--- src/rtl/morse_timebase.sv ---
// Morse front end: unit time-base, debounced START pulse and BUSY message window.
// Optional define MORSE_RETRIGGER_EN lets a press during an active window restart it.
module morse_timebase #(
    parameter int unsigned UNIT_DIV  = 25000000,
    parameter int unsigned DB_CYCLES = 500000
) (
    input  logic       clk_i,
    input  logic       rst_i,
    input  logic       key_n_i,
    input  logic [2:0] units_i,
    output logic       tick_o,
    output logic       start_o,
    output logic       busy_o,
    output logic [2:0] unit_idx_o,
    output logic       key_level_o
);

    localparam int unsigned PreW = (UNIT_DIV > 2) ? $clog2(UNIT_DIV) : 1;
    localparam int unsigned DbW  = (DB_CYCLES > 2) ? $clog2(DB_CYCLES) : 1;
    localparam logic [PreW-1:0] PreMax = PreW'(UNIT_DIV - 1);
    localparam logic [DbW-1:0]  DbMax  = DbW'(DB_CYCLES - 1);

    typedef enum logic [0:0] {StIdle, StActive} state_e;

    logic            s1_q, s2_q;
    logic            stable_q, stable_d;
    logic [DbW-1:0]  db_cnt_q, db_cnt_d;
    logic [PreW-1:0] pre_q, pre_d;
    logic            tick_q, start_q;
    state_e          state_q, state_d;
    logic [2:0]      len_q, len_d;
    logic [2:0]      idx_q, idx_d;
    logic            press;
    logic            accept;
    logic            unit_tick;

    // Two-flop synchronizer; both flops reset to the released level.
    always_ff @(posedge clk_i or posedge rst_i) begin
        if (rst_i) begin
            s1_q <= 1'b1;
            s2_q <= 1'b1;
        end else begin
            s1_q <= key_n_i;
            s2_q <= s1_q;
        end
    end

    always_comb begin
        stable_d = stable_q;
        db_cnt_d = db_cnt_q;
        if (s2_q == stable_q) begin
            db_cnt_d = '0;
        end else if (db_cnt_q == DbMax) begin
            stable_d = s2_q;
            db_cnt_d = '0;
        end else begin
            db_cnt_d = db_cnt_q + 1'b1;
        end
    end

    assign press = stable_q & ~stable_d;

`ifdef MORSE_RETRIGGER_EN
    assign accept = press;
`else
    assign accept = press & (state_q == StIdle);
`endif

    // An accepted press restarts the unit phase, so no tick can coincide with it.
    assign unit_tick = (pre_q == PreMax) & ~accept;

    always_comb begin
        pre_d = pre_q + 1'b1;
        if (accept || (pre_q == PreMax)) begin
            pre_d = '0;
        end
    end

    always_ff @(posedge clk_i or posedge rst_i) begin
        if (rst_i) begin
            stable_q <= 1'b1;
            db_cnt_q <= '0;
            pre_q    <= '0;
            tick_q   <= 1'b0;
            start_q  <= 1'b0;
        end else begin
            stable_q <= stable_d;
            db_cnt_q <= db_cnt_d;
            pre_q    <= pre_d;
            tick_q   <= unit_tick;
            start_q  <= accept;
        end
    end

    // FSM state register.
    always_ff @(posedge clk_i or posedge rst_i) begin
        if (rst_i) begin
            state_q <= StIdle;
            len_q   <= '0;
            idx_q   <= '0;
        end else begin
            state_q <= state_d;
            len_q   <= len_d;
            idx_q   <= idx_d;
        end
    end

    // FSM next-state logic.
    always_comb begin
        state_d = state_q;
        len_d   = len_q;
        idx_d   = idx_q;
        unique case (state_q)
            StIdle: begin
                if (accept && (units_i != 3'd0)) begin
                    state_d = StActive;
                    len_d   = units_i;
                    idx_d   = 3'd0;
                end
            end
            StActive: begin
                if (accept) begin
                    len_d = units_i;
                    idx_d = 3'd0;
                    if (units_i == 3'd0) begin
                        state_d = StIdle;
                    end
                end else if (unit_tick) begin
                    if ((idx_q + 3'd1) == len_q) begin
                        state_d = StIdle;
                        idx_d   = 3'd0;
                    end else begin
                        idx_d = idx_q + 3'd1;
                    end
                end
            end
            default: begin
                state_d = StIdle;
                idx_d   = 3'd0;
            end
        endcase
    end

    // FSM outputs; all are straight from registers.
    always_comb begin
        busy_o      = (state_q == StActive);
        unit_idx_o  = idx_q;
        tick_o      = tick_q;
        start_o     = start_q;
        key_level_o = ~stable_q;
    end

endmodule

--- config.mk ---
export PLATFORM = asap7
export DESIGN_NAME = morse_timebase
export DESIGN_NICKNAME = d
export VERILOG_FILES = /design/src/rtl/morse_timebase.sv
export SDC_FILE = /design/constraint.sdc
export NUM_CORES = 1
export LEC_CHECK = 0
export ABC_AREA = 1
export BUFFER_PORTS_ARGS = -buffer_cell BUFx4_ASAP7_75t_R
export CAP_MARGIN = 10
export CORE_UTILIZATION = 30
export CORNER = BC
export DETAILED_ROUTE_END_ITERATION = 6
export SLEW_MARGIN = 20
export SYNTH_ARGS = -nofsm -noshare
export SYNTH_HDL_FRONTEND = slang
export SYNTH_SLANG_ARGS = --single-unit
--- constraint.sdc ---
# times in ps, capacitances in fF
create_clock -name clk_i -period 200 [get_ports clk_i]
set_input_delay 40 -clock clk_i [delete_from_list [all_inputs] [get_ports clk_i]]
set_output_delay 40 -clock clk_i [all_outputs]
set_load 1 [all_outputs]
# After elaboration in Yosys (flattened, before gate mapping)

Cells that the tools add are included.

Div/mod/pow operators: 0
Equal/unequal tests: 7
$add $sub $neg: 3
$mul: 0
Reductions and logical operators: 6
Multiplexer cells: 19
Bitwise gates (word level): 7
Shifts and indexed selects: 0
Order comparisons: 0

Operator list:

| operator                                                        | count |
|---|---|
| 19-bit 2-to-1 mux                                               | 2 |
| 25-bit by 1-bit adder with 25-bit output, second input constant | 1 |
| 25-bit == test, second input constant                           | 1 |
| 25-bit 2-to-1 mux                                               | 1 |
| 19-bit by 1-bit adder with 19-bit output, second input constant | 1 |
| 19-bit == test, second input constant                           | 1 |
| 3-bit 2-to-1 mux                                                | 6 |
| 3-bit case mux with 2 select lines                              | 2 |
| 1-bit 2-to-1 mux                                                | 7 |
| 2-bit by 1-bit != test with 1-bit output, second input constant | 2 |
| 1-bit NOT                                                       | 4 |
| 2-bit AND reduction                                             | 2 |
| 3-bit by 1-bit adder with 3-bit output, second input constant   | 1 |
| 1-bit bitwise AND                                               | 3 |
| 3-bit == test                                                   | 1 |
| 3-bit zero test                                                 | 1 |
| 3-bit by 1-bit != test with 1-bit output, second input constant | 1 |
| 3-bit nonzero test                                              | 1 |
| 1-bit case mux with 2 select lines                              | 1 |
| 1-bit == test                                                   | 1 |
| 1-bit logical AND                                               | 1 |
| 1-bit logical OR                                                | 1 |

Input bits: 6
Memories kept: 0
Bits in registers: 56
Logic and storage cells: 52
Memory bits (writable): 0
Output and inout port bits: 7
Bits in read-only memories: 0
Latch bits: 0

# Depth between registers and ports, before layout

Gate-level depths: netlist (run 1).

Word-level depth: 11
Mapped depth: 10
Mapped depth without buffers: 9

# Worst setup path before layout (run 1)

OpenSTA, ideal clock, no wires.

Path kind: register -> register
From: register db_cnt_q[0]
To: register pre_q[10]
Data required time: 185.3 ps
Arrival time: 192.1 ps
Stages on the path, launching flop included: 11
Period minus slack after synthesis: 206.8 ps
Library setup time: 14.7 ps
Path slack: -6.8 ps
Path buffers: 1
Cell sequence: DFFASRHQNx1 > NOR2x2 > NAND2x2 > INVx4 > NAND3x2 > NOR2x2 > NAND2x2 > INVx4 > NOR2x2 > BUFx6f > AND3x4

Word-level cells in the longest chain between the ends: 8

RTL lines:

| element                  | RTL line | source |
|---|---|---|
| start: declaration       | 27       | `logic [DbW-1:0] db_cnt_q, db_cnt_d;` |
| start signal: assignment | 88       | `db_cnt_q <= db_cnt_d;` |
| 19-bit == test           | 53       | `end else if (db_cnt_q == DbMax) begin` |
| 1-bit 2-to-1 mux         | 53       |  |
| 1-bit 2-to-1 mux         | 51       | `if (s2_q == stable_q) begin` |
| 1-bit NOT                | 61       | `assign press = stable_q & ~stable_d;` |
| 1-bit bitwise AND        | 61       |  |
| 1-bit bitwise AND        | 66       | `assign accept = press & (state_q == StIdle);` |
| named net accept         | 34       | `logic accept;` |
| 1-bit logical OR         | 74       | `if (accept \|\| (pre_q == PreMax)) begin` |
| 25-bit 2-to-1 mux        | 74       |  |
| named net pre_d[10]      | 28       | `logic [PreW-1:0] pre_q, pre_d;` |
| end signal: assignment   | 89       | `pre_q <= pre_d;` |
| end: declaration         | 28       |  |

The timed path passes the listed nets, and every way through them passes these cells.
A chain may end at the register's enable or synchronous reset.

# Final worst setup path (run 1)

From: register db_cnt_q[0]
To: register pre_q[1]

Same word-level chain as after synthesis.

==> impl_metrics.yaml, run 1 <==
synth:
  synth_xor_area_share_pct: 3.68
  synth_compound_area_share_pct: 6.71
  synth_area_per_cell_um2: 0.144
  yosysWarnings: 1
  postSynthCellCount: 364
  postSynth.topFlopCell: "DFFASRHQNx1"
  yosys.area_share.simple_pct: 43.1
  seq_area_frac_synth_pct: 40.6
  netlist_area_um2: 52.3
  synth_comb_area_leader: "simple AND/OR/NAND/NOR gates"
  synthArstFlopShare_pct: 100
  synth-seq-cells: 56
  synth_fa_ha_area_share_pct: 0
  synth_cell_type_count: 29
floorplanning:
  rows: 48
  die_area_um2: 231
  io_pins: 13
  initial_core_util_pct: 30.7
  die_y_um: 15.2
  core_um2: 171
  die_w_um: 15.2
detailed_routing:
  vias: 3321
  wire_per_inst_um: 1.45
  routed_wl_um: 873
  antenna_left: 0
  viasPerCell: 5.53
  route.layer.m2.wl_um: 352
  first_pass_iters: 3
  drtIter0Drc: 71
  wl_m4_um: 38
  wl_m3_um: 466
  drc: 0
global_route:
  groute.layer.m2.usage_pct: 10.8
  grt_pass1_vias: 3231
  grt_usage_pct: 4.88
  use_m4_pct: 1.22
  grt_pass1_wl_um: 1460
  globalRouteOverflowTotal: 0
  grt.busiest_layer: "M2"
  grtUsagem3_pct: 10.4
  grt_max_degree: 43
clocking:
  htreeDepth: 2
  clock_tree.root_cell: "BUFx4"
  clock_sinks: 56
  path_clk_slew_ps: 23
  numCtsBuffers: 5
  clk_latency_ps: 45
  cts_tree: "built"
  clk_path_buf_depth: 2
worst_setup_path:
  r2r-start: "db_cnt_q[0]"
  startpoint: "db_cnt_q[0]"
  startpoint_type: "flip-flop"
  ff2ff_path_depth: 10
  r2r_slack_ps: 0.4
  path_max_fanout: 5
  crit_type: "reg -> reg"
  crit_required_ps: 232
  r2r-end: "pre_q[1]"
  cp-end-kind: "flip-flop"
  cp_data_arrival_time_ps: 232
  crit_end: "pre_q[1]"
outcome:
  outcome: "finished clean"
power_and_ir_drop:
  p_leak_nw: 38.5
  fin_total_pwr_uw: 521
  irDropWorstVdd_v: 0.00289
  power_density_mw_per_mm2: 7920
finish:
  fillers: 818
  antenna_cells: 0
  layout-drive-gt1-share_pct: 32.3
  final_util_pct: 38.5
  nets: 510
  syn2layout_area_growth_pct: 25.6
sta:
  tightest_slew_ps: 79.9
  clock.fmax_mhz: 5010
  slew_headroom_pct: 75.0
  drv_slew: 0
  fin_worst_skew_ps: 3.48
  setup_violations: 0
  hold_viol: 0
  finalCritPeriodShare_pct: 99.8
  finalCriticalPeriod_ps: 200
  rsz0062_at_grt: "yes"
  fin_ws_ps: 0.430
placed_design:
  routabilityCongestion: 0.546
  preCtsSetupSlack_ps: -1.67
  portBuffers: 12
  dpl.hpwl_um: 670
worst_hold_path:
  holdCritPathClass: "in -> reg"
job:
  cap_violations: 0
-- placed cells by master (no fill, tap or decap), types with 16 or more instances in the layout --
cell          n
BUFx4        17
NOR2x1       55
AND3x1       17
INVx1        47
DFFASRHQNx1  56
BUFx3        62
NAND3x1      16
OAI21x1      16
NAND2x1      50
AND2x2       17
TIEHIx1      56
-- state kept, by name, summed over array words and instances (netlist names) --
name / cells
start_o: 1
stable_q: 1
len_q: 3
s2_q: 1
busy_o: 1
tick_o: 1
pre_q: 25
s1_q: 1
unit_idx_o: 3
db_cnt_q: 19
-- critical path, cell delays in order, from the launching register on --
cell,delay [ps]
DFFASRHQNx1,51
NOR2x2,15
NAND2x2,14
INVx4,9
NAND3x2,11
NOR2x2,11
NAND2x2,13
INVx4,8
NOR2x2,11
BUFx2,21
AND3x4,20
-- final cells by class --
| cell class | count | area, um2 | area share [%] |
|---|---|---|---|
| Clock buffer | 8 | 0.831 | 1.26 |
| Multi-Input combinational cell | 249 | 28.2 | 42.8 |
| Tie cell | 56 | 2.45 | 3.73 |
| Timing Repair Buffer | 83 | 7.79 | 11.8 |
| Inverter | 53 | 2.49 | 3.79 |
| Sequential cell | 56 | 21.2 | 32.3 |
| Tap cell | 96 | 2.80 | 4.26 |
-- power by group --
part | switching (mW) | internal, mW
logic | 0.0284 | 0.0128
registers | 0.00347 | 0.250
clock network | 0.130 | 0.0957
-- kinds of logic after synthesis --
family                 Yosys count
XOR/XNOR                        12
other                            1
buffers and inverters           58
AND/OR/NAND/NOR                205
AO/OA/AOI/OAI                   32
flip-flops                      56
-- synth_stat cells, drive strengths merged (4+ instances only) --
master,count,area share [%]
AND2,17,2.8
AND3,33,8.9
AO21,7,1.2
AOI21,6,1.3
BUF,5,1.1
DFFASRHQN,56,41
INV,53,4.7
NAND2,55,9.6
NAND3,19,6.6
NOR2,62,11
NOR3,6,1.8
OAI21,16,3.6
OR2,4,0.67
XOR2,9,2.8
-- stage by stage --
stage	instances	hold WS, ps	area [um2]	setup TNS, ps
global placement	575	32.2	63.1	0
detailed placement	575	32.0	63.1	-1.67
finish	601	8.17	65.7	0
CTS	593	6.44	65.0	0
global route	601	5.26	65.7	-86.6
floorplan	419	30.0	54.8	-77.3
-- how the worst min path moves through the flow --
| stage | startpoint | cells past startpoint | endpoint |
|---|---|---|---|
| 4_1_cts | key_n_i | 2 | s1_q |
| 5_1_grt | key_n_i | 2 | s1_q |
| 3_5_place_dp | s1_q | 1 | s2_q |
| 3_3_place_gp | s1_q | 1 | s2_q |
| 6_report | key_n_i | 2 | s1_q |
| 2_1_floorplan | key_n_i | 0 | s1_q |
-- repair_timing --
action	in CTS	in global routing
setup buffers	9	7
resized for setup	3	3
hold buffers	1	0
gates cloned	0	1
hold endpoints to repair	1	0
pin swaps	10	11
setup endpoints to repair	17	29
-- metal layers --
layer,share of wire [%],vias to the layer above
M1,-,1360
M5,1.8,0
M6,0,0
M2,40,1872
M4,4.4,20
M3,53,69
M7,0,-
No activity file was read; power rests on OpenSTA's default activity.
==> run 2, diff against run 1 <==
PLACE_DENSITY = 0.58   (was unset)
==> impl_metrics.yaml, run 2 (synthesized netlist as in run 1, its figures left out) <==
floorplanning:
  initial_core_util_pct: 30.7
  io_pins: 13
  rows: 48
  core_um2: 171
  die_area_um2: 231
  die_y_um: 15.2
  die_w_um: 15.2
detailed_routing:
  wl_m3_um: 471
  wire_per_inst_um: 1.46
  antenna_left: 0
  vias: 3372
  route.layer.m2.wl_um: 365
  wl_m4_um: 42
  highest-signal-layer: "M5"
  viasPerCell: 5.48
  drc: 0
  drtIter0Drc: 43
  first_pass_iters: 2
  routed_wl_um: 899
clocking:
  clk_latency_ps: 48
  htreeDepth: 2
  numCtsBuffers: 5
  clock_sinks: 56
  cts_tree: "built"
  clock_tree.root_cell: "BUFx4"
  path_clk_slew_ps: 26
  clk_path_buf_depth: 2
worst_setup_path:
  path_max_fanout: 5
  r2r-start: "pre_q[1]"
  crit_required_ps: 234
  crit_type: "reg -> reg"
  ff2ff_path_depth: 9
  cp-end-kind: "flip-flop"
  startpoint: "pre_q[1]"
  startpoint_type: "flip-flop"
  r2r-end: "pre_q[24]"
  crit_end: "pre_q[24]"
  cp_data_arrival_time_ps: 235
  r2r_slack_ps: -1
placed_design:
  dpl.hpwl_um: 705
  preCtsSetupSlack_ps: 0.433
  routabilityCongestion: 0.535
  portBuffers: 12
finish:
  antenna_cells: 0
  largest_register_ffs: 25
  syn2layout_area_growth_pct: 28.2
  regMostFlops: "pre_q"
  nets: 524
  reg_top3: "pre_q: 25 flops, db_cnt_q: 19 flops"
  layout-drive-gt1-share_pct: 34.9
  layout_common_cells: "BUFx3 (78), DFFASRHQNx1 (56), TIEHIx1 (56), NOR2x1 (55), NAND2x1 (49)"
  layout_commonest_cell: "BUFx3"
  final_util_pct: 39.3
sta:
  setup_violations: 1
  finalCritPeriodShare_pct: 101
  fin_ws_ps: -1.08
  slew_headroom_pct: 69.8
  hold_viol: 0
  clock.fmax_mhz: 4970
  tightest_slew_ps: 96.7
  fin_worst_skew_ps: 4.61
  rsz0062_at_grt: "yes"
  drv_slew: 0
  finalCriticalPeriod_ps: 201
power_and_ir_drop:
  power_density_mw_per_mm2: 7710
  p_leak_nw: 40.5
  irDropWorstVdd_v: 0.00316
worst_hold_path:
  holdCritPathClass: "in -> reg"
global_route:
  grt_max_degree: 18
  grt_usage_pct: 5.03
  globalRouteOverflowTotal: 0
  grt_pass1_vias: 3261
  grt_pass1_wl_um: 1500
outcome:
  failed_checks: "negative setup slack"
  outcome: "finished, violations left"
job:
  cap_violations: 0
run 2: cell count changes in the layout (fill, tap and decap cells not counted):
cell	delta
INVx2	+2
NAND2x1	-1
BUFx3	+16
BUFx4f	-1
NAND2x2	+1
BUFx8	-1
INVx5	+1
AND3x4	+1
AND3x1	-1
BUFx2	-2
INVx4	+1
INVx1	-2
run 2: area by class of cell:
cell class | count | area, um2
tap | 96 | 2.80
timing repair buffer | 97 | 9.00
multi-input combinational | 249 | 28.3
clock inverter | 2 | 0.190
fill | 840 | 104
tie | 56 | 2.45
clock buffer | 6 | 0.583
inverter | 53 | 2.52
sequential | 56 | 21.2
run 2: timing repair:
item	4_1_cts	5_1_grt
endpoints found under the setup margin	15	25
hold buffers	1	0
hold endpoints to repair	1	0
pin swaps	7	17
gates cloned	1	0
resized for setup	8	7
setup buffers	6	14
run 2: worst min-delay path by stage:
stage	from	endpoint	slack, ps	cells past startpoint
after floorplan	key_n_i	s1_q	30	0
after global placement	s1_q	s2_q	32	1
after detailed placement	s1_q	s2_q	32	1
after CTS	key_n_i	s1_q	5	2
after global routing	key_n_i	s1_q	2	2
final	key_n_i	s1_q	5	2
run 2: layer usage:
layer	vias to the layer above	global-route usage (%)
M7	-	0
M6	0	0
M3	93	10.4
M2	1871	11.3
M5	0	1.41
M4	20	1.31
M1	1388	-
run 2: where the power goes:
group | internal, mW | total [mW] | leakage, nW | switching [mW]
clock | 0.0748 | 0.222 | 0.571 | 0.147
sequential | 0.250 | 0.254 | 5.80 | 0.00352
combinational | 0.0132 | 0.0418 | 34.1 | 0.0286
total | 0.338 | 0.517 | 40.5 | 0.179
run 2: critical path, cell delays in order, from the launching register on:
cell and delay (ps):
DFFASRHQNx1 48, NOR2x1 17, NAND2x2 19, NOR2x2 13, NAND2x2 18, INVx4 12
NAND3x2 18, NOR2x1 13, AND2x2 18, NOR2x1 8
run 2: through the flow:
stage,hold WS (ps),setup TNS (ps),power (mW),instance area [um2],std cells
2_1_floorplan,30.0,-77.3,0.290,54.8,419
3_3_place_gp,32.0,0,0.303,63.9,585
6_report,4.87,-1.08,0.517,67.1,615
5_1_grt,1.61,-39.8,0.539,67.1,615
3_5_place_dp,32.5,0,0.303,63.9,585
4_1_cts,4.84,0,0.522,65.5,601
==> run 3, diff against run 2 <==
PLACE_DENSITY = 0.57   (was 0.58)
clock period = 207 ps   (was 200 ps; I/O delays follow)
==> impl_metrics.yaml, run 3 (synthesized netlist as in run 1, its figures left out) <==
outcome:
  outcome: "finished clean"
worst_setup_path:
  cp_slowest_stage_delay_ps: 51
  crit_type: "reg -> reg"
  critPathBufInv: 3
  worst_path_max_delay_cell: "DFFASRHQNx1"
  cp-end-kind: "flip-flop"
  path_max_fanout: 9
  cp_data_arrival_time_ps: 236
  critPathTopFamily: "simple AND/OR/NAND/NOR gates"
  cpMostUsedCell: "NOR2x2"
  crit_required_ps: 240
  path_cells: "NOR2x2 > NAND2x2 > INVx4 > NAND3x2 > NOR2x2 > NAND2x2 > INVx4 > NOR2x2 > BUFx6f > AND3x4"
  startpoint_type: "flip-flop"
finish:
  regMostFlops: "pre_q"
  fillers: 838
  fin_cells: 589
  largest_register_ffs: 25
  nets: 500
  layout-drive-gt1-share_pct: 30.2
  layout_common_cells: "NOR2x1 (56), DFFASRHQNx1 (56), TIEHIx1 (56), BUFx3 (56), NAND2x1 (50)"
  reg_top3: "pre_q: 25 flops, db_cnt_q: 19 flops"
  syn2layout_area_growth_pct: 23.0
  antenna_cells: 0
sta:
  finalCritPeriodShare_pct: 98.2
  fin_worst_skew_ps: 3.11
  clock.fmax_mhz: 4920
  fin_ws_ps: 3.63
  drv_slew: 0
  finalCriticalPeriod_ps: 203
  hold_viol: 0
  setup_violations: 0
  rsz0062_at_grt: "yes"
  tightest_slew_ps: 75.0
  tns_ps: 0
  slew_headroom_pct: 76.6
power_and_ir_drop:
  power_density_mw_per_mm2: 7390
  p_leak_nw: 36.5
  irDropWorstVdd_v: 0.00291
clocking:
  cts_tree: "built"
  numCtsBuffers: 5
  clock_sinks: 56
  path_clk_slew_ps: 22
  clk_path_buf_depth: 2
  clock_tree.root_cell: "BUFx4"
  clk_latency_ps: 46
  htreeDepth: 2
floorplanning:
  rows: 48
  core_um2: 171
  io_pins: 13
  initial_core_util_pct: 30.7
  die_w_um: 15.2
  die_y_um: 15.2
  die_area_um2: 231
global_route:
  grt_max_degree: 18
  globalRouteOverflowTotal: 0
  grt_pass1_wl_um: 1470
  grt_pass1_vias: 3210
  grt_usage_pct: 4.89
detailed_routing:
  antenna_left: 0
  drc: 0
  first_pass_iters: 2
  routed_wl_um: 868
  viasPerCell: 5.57
  wire_per_inst_um: 1.47
  drtIter0Drc: 29
  vias: 3279
job:
  cap_violations: 0
placed_design:
  dp_cells: 567
  preCtsSetupSlack_ps: -0.539
  routabilityCongestion: 0.520
  portBuffers: 12
  dpl.hpwl_um: 683
worst_hold_path:
  holdCritPathClass: "in -> reg"
run 3: cell count changes in the layout (fill, tap and decap cells not counted), moves of 2 or more:
| cell | before | now |
|---|---|---|
| BUFx3 | 78 | 56 |
| BUFx6f | 6 | 3 |
| AND3x1 | 16 | 18 |
| INVx1 | 45 | 47 |
| INVx2 | 5 | 3 |
run 3: final timing paths:
kind,from,end,slack [ps],cells after the start
min reg2reg,s1_q,s2_q,32,1
min in group asynchronous,rst_i,pre_q[13],14,2
max,db_cnt_q[0],pre_q[2],4,10
max in group asynchronous,rst_i,s1_q,135,3
max reg2reg,db_cnt_q[0],pre_q[2],4,10
min,key_n_i,s1_q,9,2
run 3: area by class of cell:
class | count | area [um2] | area share [%]
tie cells | 56 | 2.45 | 3.80
clock buffers | 5 | 0.510 | 0.793
multi-input cells | 249 | 28.1 | 43.6
inverters | 53 | 2.49 | 3.87
clock inverters | 1 | 0.0729 | 0.113
repair buffers | 73 | 6.75 | 10.5
well taps | 96 | 2.80 | 4.35
flip-flops and latches | 56 | 21.2 | 33.0
run 3: timing repair:
action                                  in CTS  in global routing
gates resized for setup                      0                  8
pin swaps                                    0                  6
setup buffers                                2                 12
gates cloned                                 0                  1
hold buffers                                 1                  0
endpoints found under the setup margin       6                 22
endpoints found under the hold margin        1                  0
run 3: routing by layer:
metal / wire length (um) / share of wire, % / GRT usage [%]
M5: 20 / 2.3 / 1.52
M7: 0 / 0 / 0
M2: 363 / 42 / 10.8
M6: 0 / 0 / 0
M3: 458 / 53 / 10.1
M4: 25 / 2.9 / 1.34
run 3: metrics by stage:
step                      area [um2]  hold slack [ps]  util [%]  total power [mW]
after floorplan                 54.7             30.8         -             0.280
after global placement          62.2             31.7      36.4             0.292
after detailed placement        62.2             31.3      36.4             0.292
after CTS                       63.1             7.14      36.9             0.482
after global routing            64.4             5.92      37.7             0.498
final                           64.4             9.33      37.7             0.476
run 3: where the power goes:
part / total (mW) / switching (mW) / leakage, nW / internal (mW)
Combinational: 0.0410 / 0.0276 / 30.2 / 0.0134
Sequential: 0.245 / 0.00329 / 5.80 / 0.242
Clock: 0.190 / 0.128 / 0.429 / 0.0616
Total: 0.476 / 0.159 / 36.5 / 0.317
